--- src/rtl/falafel_free_list_walker.sv ---
// falafel_free_list_walker
// First-fit search over the allocator's singly linked free list. Each block
// header is {size @ +0, next_ptr @ +WORD_BYTES}. One read is outstanding at a
// time. The walk stops at the first block whose size covers the request, or
// at the end of the list.
//
// Optional feature: define FALAFEL_WALK_HOP_LIMIT_EN to bound the number of
// blocks examined per request to MAX_HOPS. If the bound is hit, the response
// has rsp_err_o=1. Without the macro rsp_err_o is tied low and a cyclic list
// never terminates.
//
// Ports
//   clk_i, rst_i            clock, asynchronous active-high reset
//   req_valid_i/req_ready_o search request handshake
//   req_size_i              requested size
//   req_head_ptr_i          free-list head pointer
//   mem_req_o/mem_gnt_i     read request handshake, address on mem_addr_o
//   mem_rvalid_i/rdata_i    read return
//   rsp_valid_o/rsp_ready_i result handshake
//   rsp_found_o, rsp_err_o  outcome flags
//   rsp_block_ptr_o         fitting block base (NULL_PTR if none)
//   rsp_prev_ptr_o          predecessor of the fitting block (NULL_PTR if head)
//   rsp_block_size_o        size field of the fitting block
//   rsp_next_ptr_o          next_ptr field of the fitting block
//
// state   | meaning
// --------+-----------------------------------------------
// IDLE    | ready for a request
// RD_SIZE | read request for the size word at cur
// WT_SIZE | waiting for the size word
// RD_NEXT | read request for the next_ptr word at cur+WORD_BYTES
// WT_NEXT | waiting for the next_ptr word
// CHECK   | parser decides fit / end of list / advance
// RESP    | result held until consumed

module falafel_block_parser #(
   parameter int WORD_W = 32
) (
   input  logic [WORD_W-1:0] size,
   input  logic [WORD_W-1:0] next_ptr,
   input  logic [WORD_W-1:0] req_size,
   output logic              is_null,
   output logic              is_big_enough
);
   assign is_null       = (next_ptr == '0);
   assign is_big_enough = (size >= req_size);
endmodule

module falafel_free_list_walker #(
   parameter int WORD_W     = 32,
   parameter int WORD_BYTES = 8,
   parameter int MAX_HOPS   = 1024
) (
   input  logic              clk_i,
   input  logic              rst_i,
   input  logic              req_valid_i,
   output logic              req_ready_o,
   input  logic [WORD_W-1:0] req_size_i,
   input  logic [WORD_W-1:0] req_head_ptr_i,
   output logic              mem_req_o,
   output logic [WORD_W-1:0] mem_addr_o,
   input  logic              mem_gnt_i,
   input  logic              mem_rvalid_i,
   input  logic [WORD_W-1:0] mem_rdata_i,
   output logic              rsp_valid_o,
   input  logic              rsp_ready_i,
   output logic              rsp_found_o,
   output logic              rsp_err_o,
   output logic [WORD_W-1:0] rsp_block_ptr_o,
   output logic [WORD_W-1:0] rsp_prev_ptr_o,
   output logic [WORD_W-1:0] rsp_block_size_o,
   output logic [WORD_W-1:0] rsp_next_ptr_o
);
   localparam logic [WORD_W-1:0] NULL_PTR = '0;
   localparam logic [WORD_W-1:0] NEXT_OFS = WORD_W'(WORD_BYTES);

   typedef enum logic [2:0] {
      IDLE, RD_SIZE, WT_SIZE, RD_NEXT, WT_NEXT, CHECK, RESP
   } state_t;

   state_t            state;
   logic [WORD_W-1:0] req_size_q;
   logic [WORD_W-1:0] cur_q;
   logic [WORD_W-1:0] prev_q;
   logic [WORD_W-1:0] size_q;
   logic [WORD_W-1:0] next_q;
   logic              is_null;
   logic              is_big_enough;

   falafel_block_parser #(.WORD_W(WORD_W)) u_parser (
      .size          (size_q),
      .next_ptr      (next_q),
      .req_size      (req_size_q),
      .is_null       (is_null),
      .is_big_enough (is_big_enough)
   );

`ifdef FALAFEL_WALK_HOP_LIMIT_EN
   localparam int HOP_W = $clog2(MAX_HOPS + 1);
   logic [HOP_W-1:0] hops_q;
   logic [HOP_W-1:0] hops_inc;
   logic             err_q;
   assign hops_inc  = hops_q + HOP_W'(1);
   assign rsp_err_o = err_q;
`else
   assign rsp_err_o = 1'b0;
`endif

   always_ff @(posedge clk_i or posedge rst_i) begin
      if (rst_i) begin
         state            <= IDLE;
         req_ready_o      <= 1'b0;
         mem_req_o        <= 1'b0;
         mem_addr_o       <= '0;
         rsp_valid_o      <= 1'b0;
         rsp_found_o      <= 1'b0;
         rsp_block_ptr_o  <= NULL_PTR;
         rsp_prev_ptr_o   <= NULL_PTR;
         rsp_block_size_o <= '0;
         rsp_next_ptr_o   <= '0;
         req_size_q       <= '0;
         cur_q            <= NULL_PTR;
         prev_q           <= NULL_PTR;
         size_q           <= '0;
         next_q           <= '0;
`ifdef FALAFEL_WALK_HOP_LIMIT_EN
         hops_q           <= '0;
         err_q            <= 1'b0;
`endif
      end else begin
         case (state)
            IDLE: begin
               // ready rises one cycle after reset release
               req_ready_o <= 1'b1;
               if (req_valid_i && req_ready_o) begin
                  req_ready_o <= 1'b0;
                  req_size_q  <= req_size_i;
                  cur_q       <= req_head_ptr_i;
                  prev_q      <= NULL_PTR;
`ifdef FALAFEL_WALK_HOP_LIMIT_EN
                  hops_q      <= '0;
                  err_q       <= 1'b0;
`endif
                  if (req_head_ptr_i == NULL_PTR) begin
                     rsp_valid_o      <= 1'b1;
                     rsp_found_o      <= 1'b0;
                     rsp_block_ptr_o  <= NULL_PTR;
                     rsp_prev_ptr_o   <= NULL_PTR;
                     rsp_block_size_o <= '0;
                     rsp_next_ptr_o   <= '0;
                     state            <= RESP;
                  end else begin
                     mem_req_o  <= 1'b1;
                     mem_addr_o <= req_head_ptr_i;
                     state      <= RD_SIZE;
                  end
               end
            end
            RD_SIZE: begin
               if (mem_gnt_i) begin
                  mem_req_o <= 1'b0;
                  state     <= WT_SIZE;
               end
            end
            WT_SIZE: begin
               if (mem_rvalid_i) begin
                  size_q     <= mem_rdata_i;
                  mem_req_o  <= 1'b1;
                  mem_addr_o <= cur_q + NEXT_OFS;
                  state      <= RD_NEXT;
               end
            end
            RD_NEXT: begin
               if (mem_gnt_i) begin
                  mem_req_o <= 1'b0;
                  state     <= WT_NEXT;
               end
            end
            WT_NEXT: begin
               if (mem_rvalid_i) begin
                  next_q <= mem_rdata_i;
                  state  <= CHECK;
               end
            end
            CHECK: begin
`ifdef FALAFEL_WALK_HOP_LIMIT_EN
               hops_q <= hops_inc;
`endif
               if (is_big_enough) begin
                  rsp_valid_o      <= 1'b1;
                  rsp_found_o      <= 1'b1;
                  rsp_block_ptr_o  <= cur_q;
                  rsp_prev_ptr_o   <= prev_q;
                  rsp_block_size_o <= size_q;
                  rsp_next_ptr_o   <= next_q;
                  state            <= RESP;
               end else if (is_null) begin
                  rsp_valid_o      <= 1'b1;
                  rsp_found_o      <= 1'b0;
                  rsp_block_ptr_o  <= NULL_PTR;
                  rsp_prev_ptr_o   <= NULL_PTR;
                  rsp_block_size_o <= '0;
                  rsp_next_ptr_o   <= '0;
                  state            <= RESP;
`ifdef FALAFEL_WALK_HOP_LIMIT_EN
               end else if (hops_inc == HOP_W'(MAX_HOPS)) begin
                  rsp_valid_o      <= 1'b1;
                  rsp_found_o      <= 1'b0;
                  err_q            <= 1'b1;
                  rsp_block_ptr_o  <= NULL_PTR;
                  rsp_prev_ptr_o   <= NULL_PTR;
                  rsp_block_size_o <= '0;
                  rsp_next_ptr_o   <= '0;
                  state            <= RESP;
`endif
               end else begin
                  prev_q     <= cur_q;
                  cur_q      <= next_q;
                  mem_req_o  <= 1'b1;
                  mem_addr_o <= next_q;
                  state      <= RD_SIZE;
               end
            end
            RESP: begin
               if (rsp_ready_i) begin
                  rsp_valid_o <= 1'b0;
                  req_ready_o <= 1'b1;
                  state       <= IDLE;
               end
            end
            default: state <= IDLE;
         endcase
      end
   end
endmodule

--- config.mk ---
export PLATFORM = asap7
export DESIGN_NAME = falafel_free_list_walker
export DESIGN_NICKNAME = d
export VERILOG_FILES = /design/src/rtl/falafel_free_list_walker.sv
export SDC_FILE = /design/constraint.sdc
export NUM_CORES = 1
export LEC_CHECK = 0
export BUFFER_PORTS_ARGS = -buffer_cell BUFx2_ASAP7_75t_R
export CORE_UTILIZATION = 53
export CORNER = TC
export CTS_CLUSTER_SIZE = 30
export DETAILED_ROUTE_END_ITERATION = 6
export HOLD_SLACK_MARGIN = 15.0
export PLACE_DENSITY = 0.89
export SETUP_SLACK_MARGIN = 50.0
export SLEW_MARGIN = 25
export SYNTH_ARGS = -nofsm -noshare
export SYNTH_HDL_FRONTEND = slang
export SYNTH_SLANG_ARGS = --single-unit
--- constraint.sdc ---
# times in ps, capacitances in fF
create_clock -name clk_i -period 1020 [get_ports clk_i]
set_input_delay 153 -clock clk_i [delete_from_list [all_inputs] [get_ports clk_i]]
set_output_delay 153 -clock clk_i [all_outputs]
set_load 2 [all_outputs]
# --- Word-level counts from Yosys, hierarchy flattened ---
# Index checks and enable logic that the tools add are counted.
totals:
  n_memories: 0
  reg_bits: 327
  word_cells: 109
  input_bits: 102
  mem_bits_ro: 0
  output_inout_bits: 165
  latch_bits: 0
  ram_bits: 0
classes:
  magnitude_cmp: 1
  eq_ne: 18
  n_bitwise: 0
  reduce_logical: 20
  muxes: 54
  shifts: 0
  add_sub_neg: 1
  n_mul: 0
  div_mod_pow: 0
ops:
  columns: ["operator", "n"]
  rows:
  - ["32-bit 2-to-1 mux", 16]
  - ["32-bit case mux with 2 select lines", 6]
  - ["32-bit case mux with 3 select lines", 1]
  - ["32-bit logical NOT", 2]
  - ["32-bit by 4-bit adder with 32-bit output (second input constant)", 1]
  - ["32-bit greater-or-equal comparator", 1]
  - ["3-bit 2-to-1 mux", 9]
  - ["3-bit case mux with 7 select lines", 1]
  - ["2-bit != test (second input constant)", 10]
  - ["1-bit 2-to-1 mux", 17]
  - ["6-bit AND reduction", 2]
  - ["3-bit equality test (second input constant)", 3]
  - ["2-bit AND reduction", 4]
  - ["4-bit AND reduction", 2]
  - ["7-bit AND reduction", 1]
  - ["3-bit by 2-bit equality test with 1-bit output (second input constant)", 2]
  - ["3-bit nonzero test", 2]
  - ["5-bit AND reduction", 1]
  - ["1-bit case mux with 2 select lines", 2]
  - ["1-bit case mux with 4 select lines", 1]
  - ["2-bit nonzero test", 2]
  - ["4-bit nonzero test", 1]
  - ["3-bit by 1-bit equality test with 1-bit output (second input constant)", 1]
  - ["3-bit logical NOT", 1]
  - ["other kinds (5)", 5]

# --- Depth between registers and ports, before layout ---
# Gate-level depths: netlist (run 1).
depth:
  depth_word: 4
  mapped_depth: 11
  mapped_depth_nobuf: 8

# --- By module ---
# A second synthesis (run 1) with hierarchy kept.
hier_totals:
  cells_unflattened: 1558
  hier_area_um2: 237.873
by_module_without_submodules:
  columns: ["mod", "cells_per_inst", "area_per_inst_um2", "n_inst"]
  rows:
  - ["falafel_free_list_walker", 1428, 224.780, 1]
  - ["falafel_block_parser", 130, 13.093, 1]

# --- Worst setup path before layout (run 1) ---
# Ideal clock, no wire load.
synth_path:
  path_kind: "in2reg"
  from: "in req_head_ptr_i[27]"
  to: "reg mem_addr_o[0]"
  path_stages: 10
  n_path_buf: 2
  t_arrival_ps: 486.5
  path_slack_ps: 514.6
  cell_sequence: "OR4x1 > OR5x1 > OR3x1 > OR4x1 > OR3x1 > NAND2x1 > AO21x1 > BUFx2 > BUFx2 > OA22x2"
synth_between:
  elab_chain_cells: 3
synth_lines:
  columns: ["element", "line_no", "text"]
  rows:
  - ["start: declaration", "59", "input logic [WORD_W-1:0] req_head_ptr_i,"]
  - ["32-bit logical NOT", "144", "if (req_head_ptr_i == NULL_PTR) begin"]
  - ["2-bit != test (no line)", null, null]
  - ["6-bit AND reduction (no line)", null, null]
  - ["end signal: assignment", "154", "mem_addr_o <= req_head_ptr_i;"]
  - ["end signal: assignment", "169", "mem_addr_o <= cur_q + NEXT_OFS;"]
  - ["end signal: assignment", "220", "mem_addr_o <= next_q;"]
  - ["end: declaration", "61", "output logic [WORD_W-1:0] mem_addr_o,"]
# Every way passes these cells.
# A chain may end at the register's enable or synchronous reset.

# --- Worst setup path in the final report (run 1) ---
layout_path:
  from: "reg size_q[7]"
  to: "reg rsp_prev_ptr_o[25]"
layout_between:
  elab_chain_cells: 3
layout_lines:
  columns: ["element", "line_no", "text"]
  rows:
  - ["start: declaration", "85", "logic [WORD_W-1:0] size_q;"]
  - ["start signal: assignment", "167", "size_q <= mem_rdata_i;"]
  - ["32-bit greater-or-equal comparator *", "46", "assign is_big_enough = (size >= req_size);"]
  - ["3-bit != test (no line) / 32-bit 2-to-1 mux (equally long branches)", null, null]
  - ["4-bit AND reduction (no line) / 32-bit case mux with 2 select lines (equally long branches)", null, null]
  - ["end signal: assignment", "193", "rsp_prev_ptr_o <= prev_q;"]
  - ["end: declaration", "70", "output logic [WORD_W-1:0] rsp_prev_ptr_o,"]
# Every way passes the cells marked *; elsewhere a longest branch is shown, timed or not.

==> results by group, run 1 <==
Outcome
  • Status: finished with violations
  • Failing checks: max-slew violations

Worst setup path
  • Reg-to-Reg End: rsp_prev_ptr_o[25]
  • Worst Path Required: ~1100 ps
  • CP Class: reg2reg
  • R2R depth: 10
  • Setup crit start: size_q[7]
  • FF-to-FF setup slack: between 400 and 500 ps
  • CP Launch Type: register
  • Crit path DAT: between 600 and 700 ps
  • Launching point of the worst reg2reg path: size_q[7]
  • CP endpoint: rsp_prev_ptr_o[25]
  • CP Max Fanout: 55
  • Worst Setup End Kind: register

Yosys
  • Synth Cell Area: 265 µm²
  • Number of synthesized register bits: 327
  • Mean Syn Cell Area: ~0.14 µm²
  • Simple-gate share of the synthesized area: between 10% and 20%
  • Yosys warning total: 1
  • Compound-Gate Fraction of Synth Area: between 30 and 40%
  • Top post-synthesis cells by count: 327 x DFFASRHQNx1, 276 x INVx1, 240 x AO21x1, 143 x AND2x2, 133 x OA21x2
  • Adder-cell share of the synthesized area: less than 1%
  • Xor-xnor portion of the synthesized cell area: around 1.9%
  • FFs w/ async S/R, synth: 100%
  • Gate Count Post-Synth: around 1800
  • Synth top area share: around 47%
  • Main synth FF type: DFFASRHQNx1
  • Top post-synthesis cells by area: DFFASRHQNx1 47%, AO21x1 7.9%, OAI22x1 6.8%
  • Leading area contributor after synthesis: DFFASRHQNx1
  • Top-count cell post-synth: DFFASRHQNx1
  • Register area share after synthesis: 46.7%
  • Post-synthesis cell type count: 40
  • Main combinational cell family by area after synthesis: compound AO/OA/AOI/OAI gates

STA
  • Hold_ws: about 57 ps
  • Final Max Tran Viols: 28
  • RSZ-0062 raised after global routing: false
  • Endpoints failing hold: 0
  • Worst-margin pin slew: 353 ps
  • Final worst setup slack: 445 ps
  • Final period utilization: a little under three fifths
  • Peak Freq: 1740 MHz
  • Sum of negative setup slack: 0 ps
  • Final setup fails: 0
  • Setup Skew: between 10 and 15 ps
  • Fin crit period: ~570 ps
  • Slew margin rel.: -10.2%

Finish
  • Multi-input gate area: 119 µm²
  • Share of layout cells above drive strength 1: approximately 33%
  • Ant. Diodes: 0
  • Final nets: between 2000 and 2500
  • Reg area: ~120 µm²
  • Number of fill cells: 2268
  • Area Overhead vs Synth: 15.2%

CTS
  • TritonCTS Buffers: 19
  • CTS max path bufs: 3
  • Depth of the CTS H-tree: 1
  • Post-CTS Hold Buffers: 0
  • Root Buffer: BUFx8
  • Number of setup buffers added after CTS: 0
  • CTS tree: done
  • Worst skew pair latency: between 90 and 100 ps
  • Clock-pin slew on the worst setup and hold paths: a little under 20 ps
  • PostCTS Resize Cnt: 0
  • Sink Count: between 300 and 400

Route
  • Routed WL: 6950 µm
  • Starting DRT DRC Count: 858
  • Routed vias: around 20000
  • DRC: 0
  • First-pass DRT Iterations: 4
  • Vias per cell: around 8.0
  • DR WL/cell: 2.77 µm
  • ANT nets after route: 0

GRT
  • M4 Use GR: slightly below 4%
  • GR Overflow Total: 0
  • M3 Use GR: between 20% and 30%
  • Gr busiest metal: M2
  • First-pass GRT wire length: 10400 µm
  • Vias in the first global route: 18100
  • Global Route Usage Sum: between 10 and 15%
  • Largest net degree at the start of global routing: roughly 200
  • M2 GRT Util: between 30% and 40%

Power
  • Switching Share: ~40%
  • Sequential share of power: around 37%
  • Logic gate share of total power: slightly above 50%
  • Cell Pwr Density: between 7000 and 8000 nW/µm²
  • Sw Pwr: roughly 0.94 mW
  • Int Pwr: 1.40 mW
  • Leak Pwr: roughly 210 nW
  • Final Power: between 2 and 2.5 mW
  • Clock Power Share: between 10% and 20%
  • Max IR drop VDD: around 2.3 mV

Die
  • Row Count: 82
  • Io pins: ~270
  • Die area: about 600 µm²
  • Die Wd: around 24 µm
  • Initial Util: between 50 and 60%
  • Die Y-Extent: approximately 24 µm
  • Core area: 494 µm²

Place
  • Gpl congestion: about 0.66
  • PortBufs: 265
  • Hpwl dp: approximately 5000 µm
  • Place WS: just under 400 ps

Job
  • MaxCap Viol Count: 0

Hold path
  • Worst hold path type: reg2reg
[layout by cell type (no fill, tap or decap), drive strengths merged, types with 11 or more instances in the layout]
cell and instances:
AO211 21, AOI22 29, OA21 133, AOI21 11, TIEHI 327, AND2 143, OR2 21, NAND2 98
AO221 12, AND3 16, OA211 79, DFFASRHQN 327, NOR2 29, BUF 314, XNOR2 30, OAI21 14
OR3 16, INV 286, OAI22 124, OR4 16, AO21 240
[cell families (layout without fill, tap and decap cells)]
family          after synthesis  after routing
buf+inv                     416            600
simple gates                363            363
xor+xnor                     32             32
fa+ha+maj                     2              2
compound gates              695            695
flops                       327            327
other cells                   2            328
[layer usage]
metal | part of all wire [%] | routed length (µm) | vias to the layer above
M1 | - | - | 6895
M3 | 51 | 3550 | 1977
M4 | 16 | 1090 | 257
M2 | 28 | 1980 | 11000
M6 | 0.043 | 3 | 0
M7 | 0 | 0 | -
M5 | 4.8 | 331 | 6
[how the worst min path moves through the flow]
stage / depth (start not counted) / slack, ps / end / start
3_3_place_gp: 1 / 57 / mem_req_o / mem_req_o
4_1_cts: 1 / 57 / mem_req_o / mem_req_o
2_1_floorplan: 1 / 55 / mem_req_o / mem_req_o
3_5_place_dp: 1 / 57 / mem_req_o / mem_req_o
5_1_grt: 1 / 58 / mem_req_o / mem_req_o
6_report: 1 / 57 / mem_req_o / mem_req_o
[power by group through the flow]
| stage | registers [mW] | clock network (mW) | logic, mW |
|---|---|---|---|
| global route | 0.864 | 0.280 | 1.26 |
| floorplan | 0.814 | 0 | 1.00 |
| detailed placement | 0.860 | 0 | 1.18 |
| CTS | 0.852 | 0.269 | 1.19 |
| global placement | 0.856 | 0 | 1.16 |
| finish | 0.856 | 0.270 | 1.21 |
[cell type report]
type / count / share of cell area, %
multi-input combinational: 1092 / 38.9
clock inverter: 10 / 0.296
timing repair buffer: 290 / 8.00
clock buffer: 24 / 2.04
inverter: 276 / 3.98
sequential: 327 / 40.5
tie: 328 / 4.69
tap: 164 / 1.56
[critical path, cell delays in order (launching register included)]
cell         delay (ps)
DFFASRHQNx1          74
XNOR2x2              43
OA211x2              37
OA211x2              40
OAI21x1              15
AOI211x1             22
OR4x2                74
NAND2x1              40
BUFx6f               37
BUFx24               55
AO21x1               30
[through the flow]
stage                     util [%]  cells  instance area (µm²)
final                         61.9   2511                  306
after global routing          61.9   2511                  306
after CTS                     61.3   2503                  303
after detailed placement      59.8   2469                  295
after global placement        59.8   2469                  295
after floorplan                  -   2163                  280
(Power assumes the default switching activity.)
==> inputs of run 2 (changes only) <==
- clock period: 1020 -> 510 ps (I/O delays scaled with it)
==> run 2 against run 1 <==
Compared with the run above: the run now ends clean; sequential power up 100%; critical path depth stayed put; final cell count up 3.2%; cell area up 2.1%; setup slack worse by 420 ps; combinational power rose by 100%.
==> results by group, run 2 (synthesized netlist as in run 1, its figures left out) <==
Outcome
  • Status: complete, no violations (was finished with violations)

CTS
  • CTS tree: done (unchanged)
  • CTS max path bufs: 3 (unchanged)
  • TritonCTS Buffers: 19 (unchanged)
  • Sink Count: 327 (unchanged)
  • Worst skew pair latency: 93 ps (was 96 ps)
  • Root Buffer: BUFx8 (unchanged)
  • Clock-pin slew on the worst setup and hold paths: 22 ps (was 20 ps)
  • Depth of the CTS H-tree: 1 (unchanged)

STA
  • Worst-margin pin slew: 220 ps (was 353 ps)
  • Hold_ws: 17.8 ps (was 56.8 ps)
  • Slew margin rel.: 31.3% (was -10.2%)
  • Fin crit period: 483 ps (was 575 ps)
  • Final period utilization: 94.6% (was 56.4%)
  • Endpoints failing hold: 0 (unchanged)
  • Final Max Tran Viols: 0 (was 28)
  • Setup Skew: 11.4 ps (was 14.6 ps)
  • Final setup fails: 0 (unchanged)
  • Final worst setup slack: 27.3 ps (was 445 ps)
  • Peak Freq: 2070 MHz (was 1740 MHz)
  • RSZ-0062 raised after global routing: true (was false)
  • Sum of negative setup slack: 0 ps (unchanged)

Route
  • DRC: 0 (unchanged)
  • ANT nets after route: 0 (unchanged)
  • Routed WL: 6980 µm (was 6950 µm)
  • Starting DRT DRC Count: 729 (was 858)
  • DR WL/cell: 2.69 µm (was 2.77 µm)
  • Routed vias: 20600 (was 20100)
  • Vias per cell: 7.94 (was 8.02)
  • First-pass DRT Iterations: 4 (unchanged)

Worst setup path
  • R2R depth: 10 (unchanged)
  • Worst Path Required: 577 ps (was 1086 ps)
  • FF-to-FF setup slack: 27 ps (was 445 ps)
  • CP Launch Type: register (unchanged)
  • Crit path DAT: 550 ps (was 641 ps)
  • Reg-to-Reg End: rsp_block_ptr_o[3] (was rsp_prev_ptr_o[25])
  • CP Max Fanout: 67 (was 55)
  • CP Class: reg2reg (unchanged)
  • Launching point of the worst reg2reg path: size_q[15] (was size_q[7])
  • Worst Setup End Kind: register (unchanged)

Finish
  • Area Overhead vs Synth: 17.7% (was 15.2%)
  • Commonest non-fill, non-tap cells in the layout: 327 x DFFASRHQNx1, 327 x TIEHIx1, 325 x BUFx2, 275 x INVx1, 239 x AO21x1 (was 327 x DFFASRHQNx1, 327 x TIEHIx1, 275 x INVx1, 268 x BUFx2, 239 x AO21x1)
  • Share of layout cells above drive strength 1: 35.2% (was 32.9%)
  • Final core occ: 63.3% (was 61.9%)
  • Final instance area: 312 µm² (was 306 µm²)
  • Number of fill cells: 2235 (was 2268)
  • Final nets: 2521 (was 2436)
  • Ant. Diodes: 0 (unchanged)
  • Non-filler cells, final: 2592 (was 2511)
  • Reg area: 124 µm² (unchanged)
  • Multi-input gate area: 119 µm² (about the same)

Die
  • Io pins: 267 (unchanged)
  • Row Count: 82 (unchanged)
  • Die area: 594 µm² (unchanged)
  • Initial Util: 53.8% (unchanged)
  • Core area: 494 µm² (unchanged)
  • Die Y-Extent: 24.4 µm (unchanged)
  • Die Wd: 24.4 µm (unchanged)

GRT
  • Largest net degree at the start of global routing: 201 (unchanged)
  • Gr busiest metal: M2 (unchanged)
  • Global Route Usage Sum: 13.7% (was 13.8%)
  • GR Overflow Total: 0 (unchanged)
  • M4 Use GR: 4.47% (was 3.89%)
  • First-pass GRT wire length: 10300 µm (was 10400 µm)
  • M3 Use GR: 29.3% (was 29.1%)
  • M2 GRT Util: 30.4% (was 30.5%)
  • Vias in the first global route: 18200 (was 18100)

Job
  • MaxCap Viol Count: 0 (unchanged)

Power
  • Cell Pwr Density: 15100 nW/µm² (was 7640 nW/µm²)
  • Final Power: 4.72 mW (was 2.34 mW)
  • Max IR drop VDD: 5.08 mV (was 2.34 mV)
  • Leak Pwr: 219 nW (was 213 nW)

Place
  • Dpl cell area: 298 µm² (was 295 µm²)
  • PortBufs: 265 (unchanged)
  • Gpl congestion: 0.633 (was 0.657)
  • Hpwl dp: 5000 µm (was 4990 µm)
  • Placed insts: 2483 (was 2469)
  • Place WS: 47.9 ps (was 392 ps)

Hold path
  • Worst hold path type: in2async (was reg2reg)
-- run 2: cell type report --
| type | instances | area share (%) |
|---|---|---|
| Tie cell | 328 | 4.59 |
| Multi-Input combinational cell | 1093 | 38.2 |
| Clock inverter | 6 | 0.243 |
| Timing Repair Buffer | 374 | 9.87 |
| Clock buffer | 24 | 2.00 |
| Sequential cell | 327 | 39.7 |
| Inverter | 276 | 3.91 |
| Tap cell | 164 | 1.53 |
-- run 2: per-layer routing --
metal / wire length, µm / part of all wire (%) / vias to the layer above
M1: - / - / 7064
M2: 1980 / 28 / 11200
M3: 3570 / 51 / 2074
M4: 1160 / 17 / 221
M5: 266 / 3.8 / 2
M6: 3 / 0.043 / 0
M7: 0 / 0 / -
-- run 2: critical path, stage by stage (launching register included) --
cell	delay [ps]
DFFASRHQNx1	69
XNOR2x2	40
OA211x2	37
OA211x2	39
OA21x2	22
OA21x2	24
OR4x2	62
NAND2x2	26
BUFx3	26
BUFx10	26
AO21x1	37
-- run 2: where the power goes --
| part | total, mW | leakage [nW] | internal [mW] | switching, mW |
|---|---|---|---|---|
| Sequential | 1.71 | 61.1 | 1.30 | 0.401 |
| Combinational | 2.48 | 148 | 1.27 | 1.21 |
| Clock | 0.532 | 10.3 | 0.262 | 0.269 |
-- run 2: what timing repair did --
item | CTS | global route
setup buffers | 0 | 18
pin swaps | 0 | 3
resized for setup | 2 | 3
endpoints found under the hold margin | 93 | 0
gates cloned | 0 | 1
endpoints found under the setup margin | 95 | 184
hold buffers | 57 | 0
-- run 2: worst max-delay path by stage --
stage                               from             endpoint  slack (ps)  depth (start not counted)
final                         size_q[15]   rsp_block_ptr_o[3]          27                         10
after floorplan                 cur_q[3]       mem_addr_o[30]          68                         10
after CTS                 req_size_q[18]           prev_q[22]          46                          9
after detailed placement  req_size_q[15]   rsp_prev_ptr_o[22]          48                          9
after global routing      req_size_q[14]  rsp_block_ptr_o[10]          39                          9
after global placement    req_size_q[15]   rsp_block_ptr_o[8]          56                          9
==> inputs of run 3 (changes only) <==
- CORE_UTILIZATION: 53 -> 55
- clock period: 510 -> 520 ps (I/O delays scaled with it)
==> run 3 against run 2 <==
Compared with the run above: the run now ends with max-slew violations, negative setup slack unresolved; wire length fell by 1.3%; cell area fell by 0.85%; critical endpoint is now cur_q[22]; power fell by 2.5%; largest power group unchanged; largest cell class unchanged.
==> results by group, run 3 (synthesized netlist as in run 1, its figures left out) <==
Die
  • Die Wd: 24.0 µm (was 24.4 µm)
  • Core area: 479 µm² (was 494 µm²)
  • Die Y-Extent: 24.0 µm (was 24.4 µm)
  • Io pins: 267 (unchanged)
  • Die area: 574 µm² (was 594 µm²)
  • Initial Util: 55.4% (was 53.8%)
  • Row Count: 81 (was 82)

STA
  • Peak Freq: 1800 MHz (was 2070 MHz)
  • Hold_ws: 24.6 ps (was 17.8 ps)
  • Slew margin rel.: -43.4% (was 31.3%)
  • Final worst setup slack: -35.5 ps (was 27.3 ps)
  • Final period utilization: 107% (was 94.6%)
  • Final Max Tran Viols: 87 (was 0)
  • Final setup fails: 47 (was 0)
  • Setup Skew: 10.4 ps (was 11.4 ps)
  • Worst-margin pin slew: 459 ps (was 220 ps)
  • Fin crit period: 555 ps (was 483 ps)
  • RSZ-0062 raised after global routing: false (was true)
  • Endpoints failing hold: 0 (unchanged)

Worst setup path
  • CP Class: reg2reg (unchanged)
  • CP Launch Type: register (unchanged)
  • Worst Setup End Kind: register (unchanged)
  • CP Max Fanout: 200 (was 67)
  • Worst Path Required: 598 ps (was 577 ps)
  • Crit path DAT: 634 ps (was 550 ps)

Power
  • Max IR drop VDD: 7.66 mV (was 5.08 mV)
  • Clock Power Share: 11.4% (was 11.3%)
  • Cell Pwr Density: 14800 nW/µm² (was 15100 nW/µm²)
  • Logic gate share of total power: 52.1% (was 52.6%)
  • Switching Share: 40.0% (was 39.8%)
  • Sequential share of power: 36.5% (was 36.2%)
  • Final Power: 4.60 mW (was 4.72 mW)
  • Int Pwr: 2.76 mW (was 2.84 mW)
  • Leak Pwr: 214 nW (was 219 nW)
  • Sw Pwr: 1.84 mW (was 1.88 mW)

Route
  • DR WL/cell: 2.67 µm (was 2.69 µm)
  • Starting DRT DRC Count: 703 (was 729)
  • Vias per cell: 7.97 (was 7.94)
  • Routed WL: 6890 µm (was 6980 µm)
  • First-pass DRT Iterations: 5 (was 4)
  • DRC: 0 (unchanged)
  • Routed vias: 20600 (about the same)
  • ANT nets after route: 0 (unchanged)

Finish
  • Commonest non-fill, non-tap cells in the layout: 327 x DFFASRHQNx1, 327 x TIEHIx1, 325 x BUFx2, 275 x INVx1, 239 x AO21x1 (unchanged)
  • Ant. Diodes: 0 (unchanged)
  • Final nets: 2505 (was 2521)
  • Final instance area: 310 µm² (was 312 µm²)
  • Share of layout cells above drive strength 1: 34.8% (was 35.2%)
  • Area Overhead vs Synth: 16.7% (was 17.7%)
  • Final core occ: 64.6% (was 63.3%)

Place
  • Gpl congestion: 0.634 (was 0.633)
  • Place WS: 53.4 ps (was 47.9 ps)
  • Dpl cell area: 298 µm² (about the same)
  • Hpwl dp: 4970 µm (was 5000 µm)
  • PortBufs: 265 (unchanged)

CTS
  • CTS max path bufs: 3 (unchanged)
  • TritonCTS Buffers: 18 (was 19)
  • Depth of the CTS H-tree: 1 (unchanged)
  • Clock-pin slew on the worst setup and hold paths: 18 ps (was 22 ps)
  • Worst skew pair latency: 92 ps (was 93 ps)
  • Sink Count: 327 (unchanged)
  • CTS tree: done (unchanged)
  • Root Buffer: BUFx8 (unchanged)

GRT
  • GR Overflow Total: 0 (unchanged)
  • Vias in the first global route: 18200 (about the same)
  • First-pass GRT wire length: 10400 µm (was 10300 µm)
  • Largest net degree at the start of global routing: 201 (unchanged)
  • Global Route Usage Sum: 14.0% (was 13.7%)

Outcome
  • Status: finished with violations (was complete, no violations)
  • Failing checks: max-slew violations, negative setup slack

Job
  • MaxCap Viol Count: 0 (unchanged)

Hold path
  • Worst hold path type: in2async (unchanged)
run 3: cell types whose count changed in the layout (fill, tap and decap cells not counted), moves of 2 or more:
cell	previous run	this run
BUFx24	5	1
BUFx3	33	19
BUFx6f	8	14
INVx3	2	4
run 3: through the flow:
step / TNS (ps) / instances
2_1_floorplan: 0 / 2163
3_3_place_gp: 0 / 2483
3_5_place_dp: 0 / 2483
4_1_cts: 0 / 2569
5_1_grt: 0 / 2577
6_report: -1236 / 2577
run 3: timing repair:
action	in CTS	in global routing
resized for setup	1	1
setup endpoints to repair	11	147
setup buffers	0	4
hold buffers	54	3
hold endpoints to repair	89	4
pin swaps	0	1
run 3: worst max-delay path, cell delays in order, from the launching register on:
cell,delay (ps)
DFFASRHQNx1,97
INVx1,41
OR4x1,51
BUFx10,43
OA21x2,103
BUFx3,43
OA21x2,27
run 3: metal layers:
metal / GRT usage (%) / wire [µm] / vias to the layer above
M1: - / - / 7032
M5: 3.32 / 268 / 2
M4: 4.08 / 1080 / 259
M7: 0 / 0 / -
M6: 0 / 2 / 0
M2: 31.5 / 2010 / 11300
M3: 29.5 / 3530 / 2001
run 3: power groups by stage:
stage / combinational [mW] / clock [mW] / sequential (mW)
after floorplan: 1.97 / 0 / 1.59
after global placement: 2.29 / 0 / 1.68
after detailed placement: 2.33 / 0 / 1.69
after CTS: 2.34 / 0.521 / 1.67
after global routing: 2.48 / 0.542 / 1.70
final: 2.39 / 0.524 / 1.68
run 3: final cells by class:
type                       instances  area [µm²]
clock buffer                      24        6.28
tie                              328        14.3
multi-input combinational       1092         119
timing repair buffer             360        28.4
sequential                       327         124
inverter                         276        12.2
tap                              162        4.72
clock inverter                     8       0.685
fill                            2217         170
run 3: final timing paths:
| path | from | to | slack, ps | cells past startpoint |
|---|---|---|---|---|
| setup / recovery | state[2] | cur_q[22] | -35 | 6 |
| max in group asynchronous | rst_i | req_size_q[15] | 328 | 5 |
| setup reg to reg | state[2] | cur_q[22] | -35 | 6 |
| hold reg to reg | mem_req_o | mem_req_o | 57 | 1 |
| min in group clk_i | req_size_i[17] | req_size_q[17] | 25 | 3 |
| hold / removal | rst_i | rsp_prev_ptr_o[11] | 25 | 3 |
